===== src/rtl/pq_seq_pkg.sv =====
// Shared types for the priority-queue command sequencer: opcodes, FSM states,
// the buffered command record and small helpers used by the datapath.
package pq_seq_pkg;

    localparam int CMD_DATA_W = 16;

    typedef enum logic [1:0] {
        OP_NOP     = 2'b00,
        OP_PUSH    = 2'b01,
        OP_POP     = 2'b10,
        OP_REPLACE = 2'b11
    } op_e;

    typedef enum logic [2:0] {
        ST_IDLE,
        ST_CHECK,
        ST_ISSUE,
        ST_SETTLE,
        ST_RESP
    } state_e;

    typedef struct packed {
        op_e                   op;
        logic [CMD_DATA_W-1:0] data;
    } cmd_t;

    // Key 0 is the queue's empty-slot marker, so it can never be stored.
    function automatic logic is_rejected(input cmd_t cmd, input logic pq_full, input logic pq_empty);
        return ((cmd.op == OP_PUSH) && pq_full)
            || (((cmd.op == OP_PUSH) || (cmd.op == OP_REPLACE)) && (cmd.data == '0))
            || ((cmd.op == OP_POP) && pq_empty);
    endfunction

    function automatic logic [15:0] sat_inc(input logic [15:0] value);
        return (value == 16'hFFFF) ? value : value + 16'd1;
    endfunction

endpackage


===== src/rtl/pq_cmd_fifo.sv =====
// Synchronous command FIFO; pointers carry one extra wrap bit so full and
// empty are distinguished without a separate occupancy counter.
module pq_cmd_fifo
    import pq_seq_pkg::*;
#(
    parameter int DEPTH = 4
) (
    input  logic i_CLK,
    input  logic i_RST,
    input  logic i_wr_en,
    input  cmd_t i_wr_cmd,
    input  logic i_rd_en,
    output cmd_t o_rd_cmd,
    output logic o_full,
    output logic o_empty
);

    localparam int AW = $clog2(DEPTH);
    localparam logic [AW:0] PTR_ONE = (AW + 1)'(1);

    cmd_t        r_mem [DEPTH];
    logic [AW:0] r_wr_ptr;
    logic [AW:0] r_rd_ptr;
    logic        w_wr;
    logic        w_rd;

    assign w_wr = i_wr_en && !o_full;
    assign w_rd = i_rd_en && !o_empty;

    always_ff @(posedge i_CLK) begin
        if (i_RST) begin
            r_wr_ptr <= '0;
            r_rd_ptr <= '0;
        end else begin
            if (w_wr) r_wr_ptr <= r_wr_ptr + PTR_ONE;
            if (w_rd) r_rd_ptr <= r_rd_ptr + PTR_ONE;
        end
    end

    // NOTE: storage is deliberately not reset; the pointers alone decide which entries are valid.
    always_ff @(posedge i_CLK) begin
        if (w_wr) r_mem[r_wr_ptr[AW-1:0]] <= i_wr_cmd;
    end

    assign o_empty  = (r_wr_ptr == r_rd_ptr);
    assign o_full   = (r_wr_ptr[AW] != r_rd_ptr[AW]) && (r_wr_ptr[AW-1:0] == r_rd_ptr[AW-1:0]);
    assign o_rd_cmd = r_mem[r_rd_ptr[AW-1:0]];

endmodule


===== src/rtl/pq_cmd_sequencer.sv =====
// Command front-end for the register-array priority queue: buffers commands,
// issues one strobe per command, waits for the sort network, returns a response.
// Optional counters: define PQ_CMD_SEQUENCER_STATS_EN.
module pq_cmd_sequencer
    import pq_seq_pkg::*;
#(
    parameter int DATA_WIDTH    = 16,
    parameter int QUEUE_SIZE    = 4,
    parameter int CMD_DEPTH     = 4,
    parameter int SETTLE_CYCLES = 2
) (
    input  logic                  i_CLK,
    input  logic                  i_RST,
    input  logic                  i_cmd_valid,
    output logic                  o_cmd_ready,
    input  logic [1:0]            i_cmd_op,
    input  logic [DATA_WIDTH-1:0] i_cmd_data,
    output logic                  o_rsp_valid,
    input  logic                  i_rsp_ready,
    output logic [DATA_WIDTH-1:0] o_rsp_data,
    output logic                  o_rsp_err,
    output logic                  o_pq_wrt,
    output logic                  o_pq_read,
    output logic [DATA_WIDTH-1:0] o_pq_data,
    input  logic                  i_pq_full,
    input  logic                  i_pq_empty,
    input  logic [DATA_WIDTH-1:0] i_pq_data
`ifdef PQ_CMD_SEQUENCER_STATS_EN
    ,
    output logic [15:0]           o_stat_push,
    output logic [15:0]           o_stat_pop,
    output logic [15:0]           o_stat_err
`endif
);

    localparam int CNT_W = $clog2(SETTLE_CYCLES + 1);

    if (DATA_WIDTH != CMD_DATA_W) begin : g_bad_width
        $error("DATA_WIDTH must equal pq_seq_pkg::CMD_DATA_W");
    end
    if ((CMD_DEPTH < 2) || ((CMD_DEPTH & (CMD_DEPTH - 1)) != 0)) begin : g_bad_depth
        $error("CMD_DEPTH must be a power of 2 and at least 2");
    end
    if ((SETTLE_CYCLES < 1) || (QUEUE_SIZE < 1)) begin : g_bad_cfg
        $error("SETTLE_CYCLES and QUEUE_SIZE must be at least 1");
    end

    state_e                r_state;
    state_e                w_next_state;
    cmd_t                  r_cmd;
    cmd_t                  w_fifo_in;
    cmd_t                  w_fifo_head;
    logic                  w_fifo_full;
    logic                  w_fifo_empty;
    logic                  w_fifo_wr;
    logic                  w_fifo_rd;
    logic                  w_reject;
    logic                  w_issue;
    logic [CNT_W-1:0]      r_settle_cnt;
    logic [DATA_WIDTH-1:0] r_rsp_data;
    logic                  r_rsp_err;
    logic                  r_pq_wrt;
    logic                  r_pq_read;
    logic [DATA_WIDTH-1:0] r_pq_data;

    // Ready is forced low while reset is held so nothing is taken before the pointers clear.
    assign o_cmd_ready = !w_fifo_full && !i_RST;
    assign w_fifo_in   = '{op: op_e'(i_cmd_op), data: i_cmd_data};
    assign w_fifo_wr   = i_cmd_valid && o_cmd_ready && (op_e'(i_cmd_op) != OP_NOP);
    assign w_fifo_rd   = (r_state == ST_IDLE) && !w_fifo_empty;

    pq_cmd_fifo #(
        .DEPTH (CMD_DEPTH)
    ) u_fifo (
        .i_CLK    (i_CLK),
        .i_RST    (i_RST),
        .i_wr_en  (w_fifo_wr),
        .i_wr_cmd (w_fifo_in),
        .i_rd_en  (w_fifo_rd),
        .o_rd_cmd (w_fifo_head),
        .o_full   (w_fifo_full),
        .o_empty  (w_fifo_empty)
    );

    // NOTE: every combinational output gets its default first, so no path can infer a latch.
    always_comb begin
        w_next_state = r_state;
        w_reject     = is_rejected(r_cmd, i_pq_full, i_pq_empty);
        w_issue      = 1'b0;
        unique case (r_state)
            ST_IDLE:   if (!w_fifo_empty) w_next_state = ST_CHECK;
            ST_CHECK: begin
                w_issue      = !w_reject;
                w_next_state = w_reject ? ST_RESP : ST_ISSUE;
            end
            ST_ISSUE:  w_next_state = ST_SETTLE;
            ST_SETTLE: if (r_settle_cnt == CNT_W'(1)) w_next_state = ST_RESP;
            ST_RESP:   if (i_rsp_ready) w_next_state = ST_IDLE;
            default:   w_next_state = ST_IDLE;
        endcase
    end

    // Strobes are loaded on the CHECK->ISSUE edge so they are high exactly during ISSUE.
    always_ff @(posedge i_CLK) begin
        if (i_RST) begin
            r_state      <= ST_IDLE;
            r_cmd        <= '0;
            r_settle_cnt <= '0;
            r_rsp_data   <= '0;
            r_rsp_err    <= 1'b0;
            r_pq_wrt     <= 1'b0;
            r_pq_read    <= 1'b0;
            r_pq_data    <= '0;
        end else begin
            r_state   <= w_next_state;
            r_pq_wrt  <= w_issue && ((r_cmd.op == OP_PUSH) || (r_cmd.op == OP_REPLACE));
            r_pq_read <= w_issue && ((r_cmd.op == OP_POP) || (r_cmd.op == OP_REPLACE));
            r_pq_data <= w_issue ? r_cmd.data : '0;
            if (w_fifo_rd) r_cmd <= w_fifo_head;
            unique case (r_state)
                ST_CHECK: begin
                    if (w_reject) begin
                        r_rsp_err  <= 1'b1;
                        r_rsp_data <= '0;
                    end
                end
                ST_ISSUE: begin
                    r_rsp_data   <= (r_cmd.op == OP_PUSH) ? '0 : i_pq_data;
                    r_rsp_err    <= 1'b0;
                    r_settle_cnt <= CNT_W'(SETTLE_CYCLES);
                end
                ST_SETTLE: r_settle_cnt <= r_settle_cnt - CNT_W'(1);
                default: ;
            endcase
        end
    end

`ifdef PQ_CMD_SEQUENCER_STATS_EN
    logic [15:0] r_stat_push;
    logic [15:0] r_stat_pop;
    logic [15:0] r_stat_err;

    always_ff @(posedge i_CLK) begin
        if (i_RST) begin
            r_stat_push <= '0;
            r_stat_pop  <= '0;
            r_stat_err  <= '0;
        end else begin
            if ((r_state == ST_ISSUE) && (r_cmd.op == OP_PUSH)) r_stat_push <= sat_inc(r_stat_push);
            if ((r_state == ST_ISSUE) && (r_cmd.op != OP_PUSH)) r_stat_pop <= sat_inc(r_stat_pop);
            if ((r_state == ST_CHECK) && w_reject) r_stat_err <= sat_inc(r_stat_err);
        end
    end

    assign o_stat_push = r_stat_push;
    assign o_stat_pop  = r_stat_pop;
    assign o_stat_err  = r_stat_err;
`endif

    assign o_rsp_valid = (r_state == ST_RESP);
    assign o_rsp_data  = r_rsp_data;
    assign o_rsp_err   = r_rsp_err;
    assign o_pq_wrt    = r_pq_wrt;
    assign o_pq_read   = r_pq_read;
    assign o_pq_data   = r_pq_data;

endmodule


===== config.mk =====
export PLATFORM = ihp-sg13g2
export DESIGN_NAME = pq_cmd_sequencer
export DESIGN_NICKNAME = d
export VERILOG_FILES = /design/src/rtl/pq_seq_pkg.sv /design/src/rtl/pq_cmd_fifo.sv /design/src/rtl/pq_cmd_sequencer.sv
export SDC_FILE = /design/constraint.sdc
export NUM_CORES = 1
export LEC_CHECK = 0
export BUFFER_PORTS_ARGS = -buffer_cell sg13g2_buf_4
export CORE_MARGIN = 18
export CORE_UTILIZATION = 31
export CTS_BUF_LIST = sg13g2_buf_4
export DETAILED_ROUTE_END_ITERATION = 8
export HOLD_SLACK_MARGIN = 0.05
export PLACE_DENSITY_LB_ADDON = 0.15
export SLEW_MARGIN = 20
export SYNTH_ARGS = -nofsm -noshare
export SYNTH_HDL_FRONTEND = slang
export SYNTH_HIERARCHICAL = 1
export SYNTH_SLANG_ARGS = --single-unit

===== constraint.sdc =====
create_clock -name i_CLK -period 2.3 [get_ports i_CLK]
set_input_delay 0.23 -clock i_CLK [delete_from_list [all_inputs] [get_ports i_CLK]]
set_output_delay 0.23 -clock i_CLK [all_outputs]
set_load 0.03 [all_outputs]

== Yosys cells after proc, flatten, opt, wreduce, memory -nomap -nowiden ==
Memories as Yosys holds them, arrays and structs flattened. A register that Yosys moved wholly into a read port is not among the register bits.
Cells that the tools add are included.
Word-level totals
  memory bits (writable): 72
  memories kept: 1
  bits of input ports: 40
  register bits after elaboration: 46
  word-level logic and storage cells: 71
  bits in read-only memories: 0
  output and inout bits: 37
  bits in latches: 0
Cells by class
  add/subtract/negate cells: 3
  equality and inequality tests: 15
  mux-type cells: 14
  shift-type cells: 0
  bitwise gates (word level): 1
  $mul: 0
  div/mod/pow operators: 0
  $lt $le $gt $ge: 0
  reduce and logical (&&, ||, !) cells: 28
Memories
  u_fifo.r_mem: depth 4, width 18, read ports 1, clocked after memory_dff 1, write ports 1, RTL line pq_cmd_fifo.sv:21  | cmd_t r_mem [DEPTH];
Operators with widths (count)
  $mux 16: 2
  $pmux 16 s2: 1
  $logic_not 16->1: 1
  $pmux 3 s5: 1
  $logic_and 1x1->1: 12
  $mux 3: 4
  $add 3x1->3 const B: 2
  $eq 3x2->1 const B: 2
  $ne 2x2->1 const B: 3
  $reduce_bool 2->1: 3
  $eq 2x1->1 const B: 2
  $eq 2x2->1 const B: 2
  $logic_not 1->1: 4
  $logic_or 1x1->1: 4
  $mux 1: 4
  $pmux 2 s2: 1
  $eq 3x1->1 const B: 1
  $eq 3x3->1: 1
  $eq 3x3->1 const B: 1
  $logic_not 3->1: 1
  $reduce_and 3->1: 1
  $eq 2x2->1: 1
  $ne 2x1->1 const B: 1
  $pmux 1 s2: 1
  5 further kinds: 5

== Depth between registers and ports, before layout ==
Gate-level depths: netlist of run 1.
  depth after elaboration: 9
  mapped depth: 9
  depth with buffers taken out: 7

== Modules after synthesis ==
Netlist of run 1, hierarchy kept.
Modules (own cells, without submodules)
  pq_cmd_fifo: times used 1, area each 6544.5 µm², cells each 217, seq. area each 3919.1 µm²
  pq_cmd_sequencer: times used 1, area each 4659.3 µm², cells each 257, seq. area each 2841.4 µm²

== Worst setup path before layout of run 1 ==
Ideal clock, no wire load.
  path type: register to register
  from: reg u_fifo.r_wr_ptr[0]
  to: mem u_fifo/r_mem[0][10] (netlist bit)
  path buffers: 2
  stages on the path, launching flop included: 9
  library setup time: 122 ps
  period minus slack after synthesis: 1367 ps
  arrival: 1245 ps
  setup slack: 933 ps
  data required time: 2178 ps
  cells stage by stage: dfrbpq_1 > xor2_1 > nor3_2 > nor3_1 > inv_1 > nor4_1 > buf_4 > buf_8 > mux2_1
On the way
  cells in the longest elaborated chain, start to end: 9
RTL lines
  start: declaration: RTL line pq_cmd_fifo.sv:22  | logic [AW:0] r_wr_ptr;
  start signal: assignment: RTL line pq_cmd_fifo.sv:35  | if (w_wr) r_wr_ptr <= r_wr_ptr + PTR_ONE;
  $eq 2x2->1: RTL line pq_cmd_fifo.sv:46  | assign o_full = (r_wr_ptr[AW] != r_rd_ptr[AW]) && (r_wr_ptr[AW-1:0] == r_rd_ptr[AW-1:0]);
  $logic_and 1x1->1: RTL line pq_cmd_fifo.sv:46
  named net w_fifo_full: RTL line pq_cmd_sequencer.sv:53  | logic w_fifo_full;
  $logic_not 1->1: RTL line pq_cmd_sequencer.sv:67  | assign o_cmd_ready = !w_fifo_full && !i_RST;
  $logic_and 1x1->1: RTL line pq_cmd_sequencer.sv:67
  $logic_and 1x1->1 (2 in series): RTL line pq_cmd_sequencer.sv:69  | assign w_fifo_wr = i_cmd_valid && o_cmd_ready && (op_e'(i_cmd_op) != OP_NOP);
  named net w_fifo_wr: RTL line pq_cmd_sequencer.sv:55  | logic w_fifo_wr;
  $logic_and 1x1->1: RTL line pq_cmd_fifo.sv:27  | assign w_wr = i_wr_en && !o_full;
  $mux 1: RTL line pq_cmd_fifo.sv:42  | if (w_wr) r_mem[r_wr_ptr[AW-1:0]] <= i_wr_cmd;
  $mux 1 (implied by the code): RTL line pq_cmd_fifo.sv:42
  end: declaration: RTL line pq_cmd_fifo.sv:21
The timed path passes the listed nets, and every way through them passes these cells.

== Worst setup path in the final report of run 1 ==
  from: reg u_fifo.r_wr_ptr[0]
  to: mem u_fifo/r_mem[0][9] (netlist bit)
Same word-level chain as after synthesis.

==> reports/results.tsv, run 1 <==
metric	value	unit
clk_path_buf_depth	3	
overflow	0	
die_w	226	um
cts_setup_buffers	0	
place_hpwl	14.8	mm
grt_usage	5.38	%
synthCells	474	
syn_area	0.0112	mm^2
yosysWarnings	4	
whs	139	ps
hold_path.class	input pin to register	
max_slew.worst_pin.slew	434	ps
arrival	2030	ps
drt-pass1-iter-count	4	
max-vdd-ir-drop	3950	uV
finalCritPeriodShare	76.4	%
crit_fanout	6	
cts_made_buffers	49	
yosys.area.top_type	dfrbpq_1	
synth.distinct_cells	35	
first_global_vias	4626	
tns	0	ps
drt-initial-drc-count	175	
clockRootBuffer	buf_4	
clkTransAtPathRegs	40	ps
drc	0	
n_antenna_cell	0	
path_class	register to register	
drt_wl_total	19.8	mm
r2r_slack	540	ps
setup_violations	0	
drive_gt1_share	18.3	%
synth_top_area_share	60.3	%
drtAntennaViolNets	0	
cts_tree	done	
synth_flop_cell	dfrbpq_1	
r2r_end	u_fifo/r_mem[0][9]$_DFFE_PP_	
antenna_found_initial	0	
worstRegToRegCells	7	
port-buffer-count	76	
fmax	0.569	GHz
num_vias	4118	
grt_max_degree	17	
std_cell_rows	50	
die-height	226	um
powerDensity	426	mW/mm^2
postSynthAreaPerCell	23.6	um^2
insertion_delay	390	ps
ys_seq_area_share	60.3	%
critPathCaptureType	register	
routedWlPerCell	25.0	um
worstPathRequired	2580	ps
maxSlewViolCount	0	
syn_to_final_growth	29.1	%
place_congestion	0.477	
htree_levels	5	
violations	max-fanout violations	
core	0.0358	mm^2
maxCapViolations	0	
min_period	1760	ps
dieArea	0.0511	mm^2
yosysMostFrequentCell	dfrbpq_1	
clock_skew	10.1	ps
slew_headroom	82.7	%
status	finished with violations	
drv_fanout	1	
initial_utilization	31.3	%
taps	0	
rsz0062_at_grt	no	
hold-path-endpoint	r_state[2]$_SDFFE_PP0P_	
synthTopCellsByCount	dfrbpq_1, mux2_1, nand2_1, a21oi_1, inv_1	
grt_pass1_wl	31.3	mm
p_leak	1.41	uW
cts_sinks	138	
vias_per_cell	5.22	
min_path_cells	4	
hold_viol	0	
yosys_register_bits	138	
nets	821	
cp-start-kind	register	
reg2reg_from	u_fifo/r_wr_ptr[0]$_SDFFE_PP0P_	
holdCritStartpoint	i_RST	
design.portCount	77	
synth.area.top_cells	dfrbpq_1, mux2_1, mux4_1	
## power by group
part | internal (uW) | switching (uW)
logic | 465 | 426
registers | 3720 | 140
clock network | 789 | 626
total | 4970 | 1190
## per-stage QoR
step / cells / utilization, % / setup WS, ps / power [uW] / instance area, um^2
6_report: 789 / 40.4 / 542 / 6170 / 14500
5_1_grt: 789 / 40.4 / 386 / 6460 / 14500
4_1_cts: 786 / 40.2 / 537 / 6230 / 14400
3_5_place_dp: 696 / 36.7 / 576 / 4760 / 13100
3_3_place_gp: 696 / 36.7 / 579 / 4740 / 13100
2_1_floorplan: 610 / - / 933 / 4480 / 12200
## flip-flops by register name, indices dropped and copies added (netlist names), named ones only
name	cells
o_pq_read	1
r_cmd	18
o_pq_wrt	1
o_rsp_err	1
r_settle_cnt	2
o_rsp_data	16
u_fifo/r_mem	72
o_pq_data	16
u_fifo/r_wr_ptr	3
u_fifo/r_rd_ptr	3
r_state	3
## logic make-up after synthesis
logic type,count (synthesis),synth area share (%)
xor gates and xnor gates,4,0.518
DFF,138,60.3
muxes,91,18.1
and+or+nand+nor,124,10.1
AOI/OAI and AO/OA,62,5.75
other,2,0.130
buffers and inverters,53,5.07
## critical path, stage by stage, from the launching register on
cell      delay [ps]
dfrbpq_1         250
xor2_1           190
nor3_2            70
nor3_1           140
inv_1            110
nor4_1           390
buf_1            280
mux2_1           210
## how the worst max path moves through the flow
stage | startpoint | to | slack, ps | cells past startpoint
floorplan | u_fifo/r_wr_ptr[0]$_SDFFE_PP0P_ | u_fifo/r_mem[0][10]$_DFFE_PP_ | 930 | 8
global placement | u_fifo/r_wr_ptr[0]$_SDFFE_PP0P_ | u_fifo/r_mem[0][9]$_DFFE_PP_ | 580 | 7
detailed placement | u_fifo/r_wr_ptr[0]$_SDFFE_PP0P_ | u_fifo/r_mem[3][0]$_DFFE_PP_ | 580 | 8
CTS | u_fifo/r_wr_ptr[0]$_SDFFE_PP0P_ | u_fifo/r_mem[3][1]$_DFFE_PP_ | 540 | 8
global route | u_fifo/r_wr_ptr[0]$_SDFFE_PP0P_ | u_fifo/r_mem[0][13]$_DFFE_PP_ | 390 | 7
finish | u_fifo/r_wr_ptr[0]$_SDFFE_PP0P_ | u_fifo/r_mem[0][9]$_DFFE_PP_ | 540 | 7
## cell usage in the layout, fill, tap and decap left out, drive strengths merged, types with 5 or more instances in the layout
cell | Yosys | layout
nand2 | 39 | 39
a21oi | 28 | 28
or3 | 7 | 7
o21ai | 12 | 12
inv | 26 | 36
buf | 27 | 162
mux2 | 73 | 73
nor4 | 6 | 6
and2 | 18 | 18
tiehi | 2 | 138
nor3 | 23 | 23
a21o | 17 | 17
nor2 | 11 | 11
dlygate4sd3 | 0 | 34
nand2b | 7 | 7
mux4 | 18 | 18
dfrbpq | 138 | 138
nor2b | 5 | 5
## area by class of cell
cell class              instances  area [um^2]
flip-flops and latches        138         6760
tie cells                     138         1000
inverters                      26          143
clock buffers                  49          711
repair buffers                147         1930
multi-input cells             281         3860
clock inverters                10         54.4
fillers                      2208        21400
## timing repair
item	4_1_cts	5_1_grt
resized for setup	0	0
hold buffers	31	3
endpoints found under the hold margin	79	3
## layer usage
layer	wire length (um)	global-route usage (%)	vias up	part of all wire, %
Metal5	0	0	-	0
Metal4	65	0	0	0.33
Metal2	10200	12.5	1812	52
Metal3	9500	9.30	27	48
Metal1	-	-	2279	-
(Power assumes the default switching activity.)
==> inputs of run 2 (changes only) <==
--- a/config.mk
+++ b/config.mk
@@ -5,6 +5,7 @@
 export SDC_FILE = /design/constraint.sdc
 export NUM_CORES = 1
 export LEC_CHECK = 0
+export ABC_AREA = 1
 export BUFFER_PORTS_ARGS = -buffer_cell sg13g2_buf_4
 export CORE_MARGIN = 18
 export CORE_UTILIZATION = 31
==> constraint.sdc (replaced) <==
create_clock -name i_CLK -period 1.6 [get_ports i_CLK]
set_input_delay 0.16 -clock i_CLK [delete_from_list [all_inputs] [get_ports i_CLK]]
set_output_delay 0.16 -clock i_CLK [all_outputs]
set_load 0.03 [all_outputs]
==> run 2 against run 1 <==
  * The flow still finishes with violations (max-fanout violations)
  * Hold slack got worse by 23 ps
  * Non-clock buffer count increased by 53
  * Combinational power increased by 78%
  * Clock skew decreased by 1.5 ps
  * Critical path depth increased by 3
  * Utilization decreased by 0.33 points
  * Register-to-register slack got worse by 360 ps
  * Area after synthesis increased by 9.0%
  * Synthesized cell count increased by 54%
  * Sequential power increased by 52%
  * Clock-buffer cell count unchanged
  * Die area increased by 7.5%
==> reports/results.tsv, run 2 <==
metric	value	unit
maxCapViolations	0	
r2r_slack	180	ps
setup_violations	0	
maxSlewViolCount	0	
cp-start-kind	register	
routedWlPerCell	22.2	um
min_path_cells	4	
core	0.0390	mm^2
clock_skew	8.63	ps
hold-path-endpoint	o_pq_read$_SDFF_PP0_	
violations	max-fanout violations	
grt_pass1_wl	37.2	mm
clockRootBuffer	buf_4	
final_common_cell	nand2_1	
design.portCount	77	
synth_top_area_share	55.4	%
std_cell_rows	52	
tns	0	ps
holdCritStartpoint	i_pq_empty	
synth_flop_cell	dfrbpq_1	
worstPathRequired	1870	ps
rsz0062_at_grt	no	
yosys.area.top_type	dfrbpq_1	
min_period	1420	ps
vias_per_cell	5.16	
slowest_delay	220	ps
cts_setup_buffers	0	
total_power	9510	uW
status	finished with violations	
drive_gt1_share	19.3	%
synthTopCellsByCount	nand2_1, dfrbpq_1, a21oi_1, nand4_1, inv_1	
path_cells	xnor2_1 -> nand3_1 -> inv_1 -> nor2_2 -> nor2b_1 -> buf_1 -> buf_1 -> buf_1 -> nand4_1 -> nand2_1	
synth.area.top_cells	dfrbpq_1, nand2_1, a21oi_1	
insertion_delay	390	ps
metal2_length	12.4	mm
drt_wl_total	23.9	mm
max_slew.worst_pin.slew	319	ps
n_antenna_cell	0	
die_w	234	um
drv_fanout	1	
num_vias	5541	
hold_path.class	input pin to register	
htree_levels	5	
cts_made_buffers	49	
die-height	234	um
synth.distinct_cells	29	
postSynthAreaPerCell	16.7	um^2
grt_max_degree	17	
yosysMostFrequentCell	nand2_1	
place_area	0.0143	mm^2
largest_reg_flops	72	
overflow	0	
cpLargestDelayFamily	buffers and inverters	
initial_utilization	31.3	%
ys_seq_area_share	55.4	%
nets	1104	
taps	0	
crit_fanout	7	
place_hpwl	18.5	mm
critical-path-slowest-cell	dfrbpq_1	
first_global_vias	5780	
cp_common_cell	buf_1	
finalCritPeriodShare	88.9	%
max-vdd-ir-drop	9330	uV
grt_usage	5.89	%
path_class	register to register	
path_buf_inv	4	
final_cell_mix	nand2_1, tiehi, dfrbpq_1	
drtAntennaViolNets	0	
powerDensity	609	mW/mm^2
clkTransAtPathRegs	40	ps
synthCells	730	
place_congestion	0.452	
worstRegToRegCells	10	
arrival	1690	ps
dr_wl_metal4	206	um
wl_metal3	11.3	mm
syn_to_final_growth	27.7	%
drt-pass1-iter-count	4	
r2r_end	u_fifo/r_mem[2][16]$_DFFE_PP_	
yosys_register_bits	138	
cts_sinks	138	
p_leak	1.52	uW
critPathCaptureType	register	
fmax	0.703	GHz
slew_headroom	87.3	%
reg2reg_from	u_fifo/r_wr_ptr[1]$_SDFFE_PP0P_	
hold_viol	0	
syn_area	0.0122	mm^2
finalInstanceArea	0.0156	mm^2
port-buffer-count	76	
cts_tree	done	
drc	0	
dieArea	0.0550	mm^2
yosysWarnings	4	
clk_path_buf_depth	3	
drt-initial-drc-count	236	
antenna_found_initial	0	
## run 2: report_power, final
| part | internal [uW] | switching, uW |
|---|---|---|
| Clock | 1140 | 900 |
| Combinational | 657 | 937 |
| Sequential | 5610 | 264 |
| Total | 7400 | 2100 |
## run 2: worst reg2reg max path, stage by stage, from the launching register on
cell	delay (ps)
dfrbpq_1	220
xnor2_1	120
nand3_1	60
inv_1	40
nor2_2	60
nor2b_1	120
buf_1	130
buf_1	160
buf_1	190
nand4_1	150
nand2_1	60
## run 2: worst max-delay path by stage
| stage | endpoint | depth (start not counted) | slack (ps) | from |
|---|---|---|---|---|
| 2_1_floorplan | u_fifo/r_mem[3][10]$_DFFE_PP_ | 14 | 4 | u_fifo/r_wr_ptr[1]$_SDFFE_PP0P_ |
| 3_3_place_gp | u_fifo/r_mem[2][10]$_DFFE_PP_ | 10 | 160 | u_fifo/r_wr_ptr[1]$_SDFFE_PP0P_ |
| 3_5_place_dp | u_fifo/r_mem[2][10]$_DFFE_PP_ | 10 | 160 | u_fifo/r_wr_ptr[1]$_SDFFE_PP0P_ |
| 4_1_cts | u_fifo/r_mem[2][10]$_DFFE_PP_ | 10 | 140 | u_fifo/r_wr_ptr[1]$_SDFFE_PP0P_ |
| 5_1_grt | u_fifo/r_mem[0][11]$_DFFE_PP_ | 10 | 3 | u_fifo/r_rd_ptr[2]$_SDFFE_PP0P_ |
| 6_report | u_fifo/r_mem[2][16]$_DFFE_PP_ | 10 | 180 | u_fifo/r_wr_ptr[1]$_SDFFE_PP0P_ |
## run 2: logic make-up after synthesis
kind of cell / Yosys count / synth area share (%)
xor+xnor: 5 / 0.594
compound gates: 136 / 10.8
buf+inv: 108 / 8.74
other cells: 2 / 0.119
flops: 138 / 55.4
simple gates: 341 / 24.4
## run 2: stage by stage
stage                     instances  hold slack (ps)  utilization, %  setup WS, ps
after floorplan                 866              259               -          4.20
after global placement          978              276            36.6           161
after detailed placement        978              276            36.6           156
after CTS                      1073             85.7            40.0           138
after global routing           1073             92.2            40.0          3.17
final                          1073              116            40.0           177
## run 2: routing by layer
metal,vias to the layer above,share of wire [%],track usage (%)
Metal5,-,0,0
Metal1,3113,-,-
Metal4,0,0.86,0
Metal3,46,47,10.1
Metal2,2382,52,13.8
## run 2: repair_timing
item | 4_1_cts | 5_1_grt
endpoints found under the hold margin | 90 | 0
resized for setup | 0 | 3
hold buffers | 35 | 0
setup endpoints to repair | 0 | 11
## run 2: final cells by class
type | instances | area, um^2
fill | 2496 | 23400
sequential | 138 | 6760
multi-input combinational | 482 | 4370
timing repair buffer | 200 | 2370
tie | 138 | 1000
clock buffer | 49 | 711
inverter | 55 | 323
clock inverter | 11 | 59.9
